===== src/rtl/branch_predictor.sv =====
// branch_predictor: dynamic conditional-branch predictor built from a table of
// saturating counters. Fetch reads the table to guess taken/not-taken, execute
// trains the addressed counter, flags mispredicts and keeps a saturating total.
// Optional feature macro: GSHARE_EN. When defined, a global history register
// is XORed into the fetch index (gshare). When undefined, the index is the
// word-aligned PC bits alone (bimodal) and no history flops exist.
//
// Handshake: there is no back-pressure. An update is consumed on the clock
// edge of any cycle in RUN where updateValid_E=1 and updateCond_E!=NO_BRANCH;
// all other cycles leave table, history and statistics untouched.
module branch_predictor #(
    parameter int BIT_COUNT    = 32,
    parameter int ENTRIES      = 64,
    parameter int COUNTER_BITS = 2,
    parameter int STAT_BITS    = 32,
    parameter int IDX_BITS     = $clog2(ENTRIES)
) (
    input  logic                 clk,
    input  logic                 reset,
    input  logic [BIT_COUNT-1:0] predictPC_F,
    output logic [IDX_BITS-1:0]  predictIndex_F,
    output logic                 predictTaken_F,
    output logic                 ready,
    input  logic                 updateValid_E,
    input  logic [2:0]           updateCond_E,
    input  logic [IDX_BITS-1:0]  updateIndex_E,
    input  logic                 predictedTaken_E,
    input  logic                 actualTaken_E,
    output logic                 mispredict_E,
    output logic [STAT_BITS-1:0] mispredictCount,
    output logic                 o_dbg_state
);

    localparam logic [2:0] NO_BRANCH = 3'd0;
    localparam logic [COUNTER_BITS-1:0] INIT_VAL =
        COUNTER_BITS'((1 << (COUNTER_BITS - 1)) - 1);
    localparam logic [COUNTER_BITS-1:0] CTR_MAX  = '1;
    localparam logic [IDX_BITS-1:0]     LAST_IDX = IDX_BITS'(ENTRIES - 1);

    typedef enum logic {
        S_INIT = 1'b0,
        S_RUN  = 1'b1
    } state_t;

    state_t                   r_state;
    state_t                   w_state_next;
    logic [IDX_BITS-1:0]      r_ptr;
    logic [COUNTER_BITS-1:0]  r_table [ENTRIES];
    logic [STAT_BITS-1:0]     r_count;

    logic                     w_run;
    logic                     w_train;
    logic                     w_mispredict;
    logic [IDX_BITS-1:0]      w_base;
    logic [IDX_BITS-1:0]      w_index;
    logic [COUNTER_BITS-1:0]  w_ctr_cur;
    logic [COUNTER_BITS-1:0]  w_ctr_next;
    logic                     w_unused_pc;

    // Only the word-aligned index bits of the PC participate in prediction.
    assign w_base      = predictPC_F[IDX_BITS+1:2];
    assign w_unused_pc = ^{predictPC_F[BIT_COUNT-1:IDX_BITS+2], predictPC_F[1:0]};

`ifdef GSHARE_EN
    logic [IDX_BITS-1:0] r_ghr;

    // Global history shifts in each trained outcome; cleared with the table.
    always_ff @(posedge clk) begin
        if (!reset) begin
            r_ghr <= '0;
        end else if (w_train) begin
            r_ghr <= (r_ghr << 1) | IDX_BITS'(actualTaken_E);
        end
    end

    assign w_index = w_base ^ r_ghr;
`else
    assign w_index = w_base;
`endif

    // FSM state register; any low reset cycle forces a fresh table walk.
    always_ff @(posedge clk) begin
        if (!reset) begin
            r_state <= S_INIT;
        end else begin
            r_state <= w_state_next;
        end
    end

    // Next state and the qualified strobes derived from the current state.
    always_comb begin
        w_state_next = r_state;
        w_run        = 1'b0;
        w_train      = 1'b0;
        w_mispredict = 1'b0;
        case (r_state)
            S_INIT: begin
                if (r_ptr == LAST_IDX) begin
                    w_state_next = S_RUN;
                end
            end
            S_RUN: begin
                w_run        = 1'b1;
                w_train      = updateValid_E && (updateCond_E != NO_BRANCH);
                w_mispredict = w_train && (predictedTaken_E != actualTaken_E);
            end
            default: w_state_next = S_INIT;
        endcase
    end

    // Saturating step of the counter addressed by the execute-stage index.
    always_comb begin
        w_ctr_cur  = r_table[updateIndex_E];
        w_ctr_next = w_ctr_cur;
        if (actualTaken_E) begin
            if (w_ctr_cur != CTR_MAX) begin
                w_ctr_next = w_ctr_cur + 1'b1;
            end
        end else begin
            if (w_ctr_cur != '0) begin
                w_ctr_next = w_ctr_cur - 1'b1;
            end
        end
    end

    // Initialisation pointer walks every entry once per INIT phase.
    always_ff @(posedge clk) begin
        if (!reset) begin
            r_ptr <= '0;
        end else if (r_state == S_INIT) begin
            r_ptr <= r_ptr + 1'b1;
        end
    end

    // Table writes: INIT fill, then training. No read bypass, so a fetch of the
    // entry being trained sees the pre-update value this cycle.
    always_ff @(posedge clk) begin
        if (reset) begin
            if (r_state == S_INIT) begin
                r_table[r_ptr] <= INIT_VAL;
            end else if (w_train) begin
                r_table[updateIndex_E] <= w_ctr_next;
            end
        end
    end

    // Mispredict total, holding once it reaches all-ones.
    always_ff @(posedge clk) begin
        if (!reset) begin
            r_count <= '0;
        end else if (w_mispredict && (r_count != '1)) begin
            r_count <= r_count + 1'b1;
        end
    end

    assign predictIndex_F  = w_index;
    assign predictTaken_F  = w_run && r_table[w_index][COUNTER_BITS-1];
    assign ready           = w_run;
    assign mispredict_E    = w_mispredict;
    assign mispredictCount = r_count;
    assign o_dbg_state     = r_state;

endmodule


===== config.mk =====
export PLATFORM = asap7
export DESIGN_NAME = branch_predictor
export DESIGN_NICKNAME = d
export VERILOG_FILES = /design/src/rtl/branch_predictor.sv
export SDC_FILE = /design/constraint.sdc
export NUM_CORES = 1
export LEC_CHECK = 0
export BUFFER_PORTS_ARGS = -buffer_cell BUFx2_ASAP7_75t_R
export CORE_MARGIN = 0.75
export CORE_UTILIZATION = 60
export CORNER = TC
export CTS_BUF_LIST = BUFx4_ASAP7_75t_R BUFx8_ASAP7_75t_R
export CTS_CLUSTER_SIZE = 12
export DETAILED_ROUTE_END_ITERATION = 12
export GPL_TIMING_DRIVEN = 0
export PLACE_DENSITY = 0.82
export SLEW_MARGIN = 10
export SYNTH_ARGS = -nofsm -noshare
export SYNTH_HDL_FRONTEND = slang
export SYNTH_SLANG_ARGS = --single-unit

===== constraint.sdc =====
# times in ps, capacitances in fF
create_clock -name clk -period 519 [get_ports clk]
set_input_delay 77.85 -clock clk [delete_from_list [all_inputs] [get_ports clk]]
set_output_delay 77.85 -clock clk [all_outputs]
set_load 1 [all_outputs]

==> results.toml, run 1 <==
[synthesis]
synth_most_common_cell = "NAND2x1"
synthesis.area_sq_um = 144.0
synth_flop_cell = "DFFHQNx1"
post_synth_main_area_contributors = "DFFHQNx1 (34%), NAND2x1 (11%), OA211x2 (7.5%)"
synthDominantAreaCellType = "DFFHQNx1"
async_flop_share_pct = 0
yosysUniqueCellTypes = 38
synth.cells.most_frequent = "NAND2x1 (179), DFFHQNx1 (167), INVx1 (146)"
seq_area_frac_synth_pct = 33.82
ys_seq_elements = 167
yosys.area.top_type_share_pct = 33.82
syn_inst = 1223
synthesis.yosys.warnings = 1
postSynthAreaPerCell_sq_um = 0.1177
synth_fp_nets = 1269

[layout]
areaGrowthSynthToFinish_pct = 9.426
insertedDiodeCount = 0
fin_nets = 1343
layout-drive-gt1-share_pct = 34.73
filler_cell_count = 1276
final_core_utilization_pct = 66.30
finish.cell_count_without_fillers = 1424
final_design_area_no_fill_sq_um = 157.6

[clocking]
cts_tree = "done"
clock_tree.buffer_depth = 2
cts.repair.resized = 0
numCtsBuffers = 17
worst_skew_pair.late_latency_ps = 83
htree_num_levels = 4
postCtsHoldBufs = 0
clkTransAtPathRegs_ps = 22
tritoncts_num_sinks = 167
clock-root-buffer = "BUFx4"
post-cts-setup-buffers = 0

[grt]
via_count_of_the_first_global_routing_pass = 9988
wire_length_of_the_first_global_routing_pass_microns = 5312
track_usage_pct = 14.98
total_congestion_overflow_after_global_routing = 0
grt_max_degree = 19

[timing]
worst-slew-pin-transition_ps = 90.28
timing.max_slew.rel_slack_pct = 71.79
hold_viol_final = 0
final.setup.tns_ps = 0
drv_slew = 0
layout_min_cycle_time_ps = 441.3
worst_clock_skew_ps = 7.936
grt_setup_unrepaired = "no"
hold_slack_ps = 32.11
post-route-worst-setup-slack_ps = 77.71
layout_worst_path_cycle_share_pct = 85.03
setup_viol_count_final = 0
timing.fmax_mhz = 2266

[critical_path]
path_depth = 10
critPathCapture = "predictTaken_F"
timing.critical_path.mode_cell = "BUFx2"
regToRegEndpoint = "r_table[15][0]"
reg2reg_setup_slack_ps = 101
worst-setup-path-type = "input port to output pin"
critPathMaxFanout = 10
crit_family = "buffers and inverters"
worstSetupStartpoint = "predictPC_F[3]"
cpPeakStageDelay_ps = 41
critical_path.n_buffers_inverters = 4
worst-r2r-cell-count = 11
critPathRequiredTime_ps = 441
critical_path_startpoint_category = "input port"
crit-reg2reg-launch = "o_dbg_state"
critPathArrivalTime_ps = 363
slowest_stage = "BUFx2"
critical_path_cell_by_cell = "BUFx2 > INVx1 > BUFx2 > OA211x2 > OR3x1 > OA211x2 > OR3x1 > AND3x1 > OA21x2 > BUFx2"
timing.critical_path.to_type = "output pin"

[drt]
drc = 0
avgViaCountPerCell = 7.930
wl_microns = 3572
detailroute.via_count = 11292
drt_pass1_iterations = 4
drt_iter0_drc = 337
route.antenna.remaining_nets = 0
post_dr_wirelength_cell_microns = 2.508

[die]
chipWidth_microns = 16.99
rows = 57
die_h_microns = 16.99
fp.dieArea_sq_um = 288.7
design.portCount = 88
core_sq_um = 237.7
floorplan.initialDensity_pct = 60.59

[place]
post-place-cells = 1392
finalWeightedCongestion = 0.6053
io_buf_count = 55
dp.final_hpwl_microns = 2579
placedInstanceArea_sq_um = 151.3
dp_worst_setup_slack_ps = 54.38

[power]
power_density_nw_per_um2 = 5255
static_leakage_nw = 147.8
total_power_mw = 0.8280
ir_worst_vdd_uv = 2875

[run]
max-cap-violations = 0

[worst_hold_path]
min-delay-path-class = "input port to flop"

[run_status]
status = "finished, final reports clean"
==> layout by cell type (no fill, tap or decap), drive strengths merged, types with 11 or more instances in the layout <==
cell type / n
BUF: 165
DFFHQN: 167
OAI21: 12
NAND2: 179
AND3: 102
INV: 155
AO21: 85
OR2: 11
OA211: 92
AND2: 83
OR4: 19
OR3: 34
NOR2: 78
OA22: 61
==> layer usage <==
| layer | wire length, microns | global-route usage, % | up-vias |
|---|---|---|---|
| M1 | - | - | 4270 |
| M2 | 1193 | 34.86 | 5932 |
| M3 | 1759 | 31.26 | 981 |
| M4 | 567 | 4.675 | 101 |
| M5 | 47 | 1.975 | 6 |
| M6 | 1 | 0 | 2 |
| M7 | 2 | 0 | - |
==> registers in the layout, indices dropped and copies added (netlist names) <==
signal / count
mispredictCount: 32
r_table: 128
o_dbg_state: 1
r_ptr: 6
==> worst register-to-register path: stages (launching register included) <==
cell      delay (ps)
DFFHQNx1          50
BUFx2             32
INVx1             17
BUFx3             31
AND4x1            43
BUFx3             35
AO21x1            27
AND3x1            51
BUFx2             53
AND2x2            36
NAND2x1           10
OA22x2            26
==> layout make-up <==
cell class / count / area (sq um) / share of cell area, %
inverters: 148 / 6.517 / 4.136
clock buffers: 18 / 3.076 / 1.952
flip-flops and latches: 167 / 48.70 / 30.90
repair buffers: 55 / 4.010 / 2.544
clock inverters: 14 / 3.164 / 2.008
well taps: 114 / 3.324 / 2.110
multi-input cells: 816 / 81.08 / 51.45
plain buffers: 92 / 7.713 / 4.895
==> cell families after synthesis <==
| logic type | share of synthesized area [%] |
|---|---|
| AOI/OAI and AO/OA | 22.12 |
| xor gates and xnor gates | 1.124 |
| adders and majority gates | 0.1822 |
| buffers and inverters | 9.882 |
| DFF | 33.82 |
| and+or+nand+nor | 32.87 |
==> how the worst min path moves through the flow <==
| stage | startpoint | to | slack (ps) | cells past startpoint |
|---|---|---|---|---|
| after global placement | r_table[30][0] | r_table[30][0] | 67 | 2 |
| final | reset | o_dbg_state | 32 | 3 |
| after CTS | reset | o_dbg_state | 32 | 3 |
| after floorplan | r_table[0][0] | r_table[0][0] | 66 | 2 |
| after global routing | reset | o_dbg_state | 31 | 3 |
| after detailed placement | r_table[61][0] | r_table[61][0] | 68 | 2 |
==> power breakdown <==
group          switching, mW  leakage [nW]  total (mW)  internal, mW
sequential           0.00721          36.2       0.402         0.394
combinational         0.0652           105       0.115        0.0500
clock                  0.175          6.58       0.311         0.136
total                  0.248           148       0.828         0.580
Power figures use the tool's default switching activity.
==> run 2: changes to the inputs <==
CELL_PAD_IN_SITES_DETAIL_PLACEMENT = 0   (was default)
CELL_PAD_IN_SITES_GLOBAL_PLACEMENT = 1   (was default)
CORE_UTILIZATION = 52   (was 60)
PLACE_DENSITY = default   (was 0.82)
PLACE_DENSITY_LB_ADDON = 0.1   (was default)
==> run 2 against run 1 <==
Effect of this change: critical path depth unchanged; core utilization decreased by 8.8 points; routed wire length increased by 5.6%; combinational power about the same; global-route usage decreased by 0.95 points; critical endpoint unchanged.
==> results.toml, run 2 (synthesis results as in run 1) <==
[clocking]
postCtsHoldBufs = 0
cts.repair.resized = 0
clkTransAtPathRegs_ps = 21
clock_tree.buffer_depth = 2
post-cts-setup-buffers = 0
numCtsBuffers = 17
worst_skew_pair.late_latency_ps = 85
tritoncts_num_sinks = 167
clock-root-buffer = "BUFx4"
cts_tree = "done"
htree_num_levels = 4

[layout]
finish.cell_count_without_fillers = 1432
fin_nets = 1343
final_common_cell = "NAND2x1"
largest_reg_flops = 128
areaGrowthSynthToFinish_pct = 9.405
final_core_utilization_pct = 57.52
largest-register = "r_table"
layout-drive-gt1-share_pct = 34.73
insertedDiodeCount = 0
mostFrequentLayoutCells = "NAND2x1 (179), DFFHQNx1 (167), INVx1 (146)"

[grt]
track_usage_pct = 14.03
total_congestion_overflow_after_global_routing = 0
grt_max_degree = 18
wire_length_of_the_first_global_routing_pass_microns = 5532
via_count_of_the_first_global_routing_pass = 9735

[place]
post-place-cells = 1400
dp.final_hpwl_microns = 2713
io_buf_count = 55
dp_worst_setup_slack_ps = 56.07
finalWeightedCongestion = 0.6344

[die]
fp.dieArea_sq_um = 329.1
design.portCount = 88
floorplan.initialDensity_pct = 52.57
chipWidth_microns = 18.14
die_h_microns = 18.14
core_sq_um = 273.9
rows = 61

[critical_path]
critical_path_startpoint_category = "input port"
timing.critical_path.to_type = "output pin"
critPathRequiredTime_ps = 441
critPathArrivalTime_ps = 364
critPathMaxFanout = 10
worst-setup-path-type = "input port to output pin"

[timing]
drv_slew = 0
worst_clock_skew_ps = 6.842
post-route-worst-setup-slack_ps = 76.69
grt_setup_unrepaired = "no"
timing.max_slew.rel_slack_pct = 70.60
hold_viol_final = 0
timing.fmax_mhz = 2261
layout_min_cycle_time_ps = 442.3
layout_worst_path_cycle_share_pct = 85.22
worst-slew-pin-transition_ps = 94.09
final.setup.tns_ps = 0
setup_viol_count_final = 0

[drt]
drt_iter0_drc = 244
wl_microns = 3773
wl_m4_microns = 419
detailroute.via_count = 11190
dr_wl_m3_microns = 1802
highest_metal_layer_used_by_the_detailed_router = "M5"
drc = 0
avgViaCountPerCell = 7.814
routedLengthm2_microns = 1483
drt_pass1_iterations = 4
route.antenna.remaining_nets = 0
post_dr_wirelength_cell_microns = 2.635

[power]
static_leakage_nw = 147.2
ir_worst_vdd_uv = 2972
total_power_mw = 0.8149
power_density_nw_per_um2 = 5172

[worst_hold_path]
min-delay-path-class = "input port to flop"

[run_status]
status = "finished, final reports clean"

[run]
max-cap-violations = 0
==> run 2: final timing paths <==
path                  start        endpoint  slack (ps)  cells past startpoint
max          predictPC_F[3]  predictTaken_F          77                     10
min                   reset     o_dbg_state          34                      3
max reg2reg     o_dbg_state   r_table[6][0]          98                     11
min reg2reg  r_table[40][0]  r_table[40][0]          67                      2
==> run 2: layout make-up <==
| type | count | area [sq um] |
|---|---|---|
| clock buffers | 17 | 2.901 |
| repair buffers | 55 | 4.010 |
| clock inverters | 15 | 3.076 |
| flip-flops and latches | 167 | 48.70 |
| inverters | 148 | 6.517 |
| well taps | 122 | 3.558 |
| multi-input cells | 816 | 81.08 |
| fillers | 1655 | 116.4 |
| plain buffers | 92 | 7.713 |
==> run 2: worst max-delay path, cell delays in order <==
cell and delay, ps:
BUFx2 23, INVx1 25, BUFx2 40, OA211x2 39
OR3x1 28, OA211x2 35, OR3x1 32, AND3x1 18
OA21x2 24, BUFx2 20
==> run 2: power by group <==
group	switching [mW]	internal, mW
logic	0.0655	0.0500
clock network	0.171	0.126
registers	0.00726	0.394
total	0.244	0.571
==> run 2: routing by layer <==
| metal | up-vias | global-route usage, % |
|---|---|---|
| M2 | 6142 | 34.50 |
| M6 | 0 | 0 |
| M4 | 82 | 3.178 |
| M3 | 696 | 28.15 |
| M7 | - | 0 |
| M1 | 4270 | - |
| M5 | 0 | 2.598 |
==> run 2: stage by stage <==
| step | hold WS, ps | area [sq um] |
|---|---|---|
| after floorplan | 66.33 | 144.0 |
| after global placement | 66.89 | 151.6 |
| after detailed placement | 67.39 | 151.6 |
| after CTS | 32.02 | 157.6 |
| after global routing | 31.03 | 157.6 |
| final | 34.31 | 157.6 |
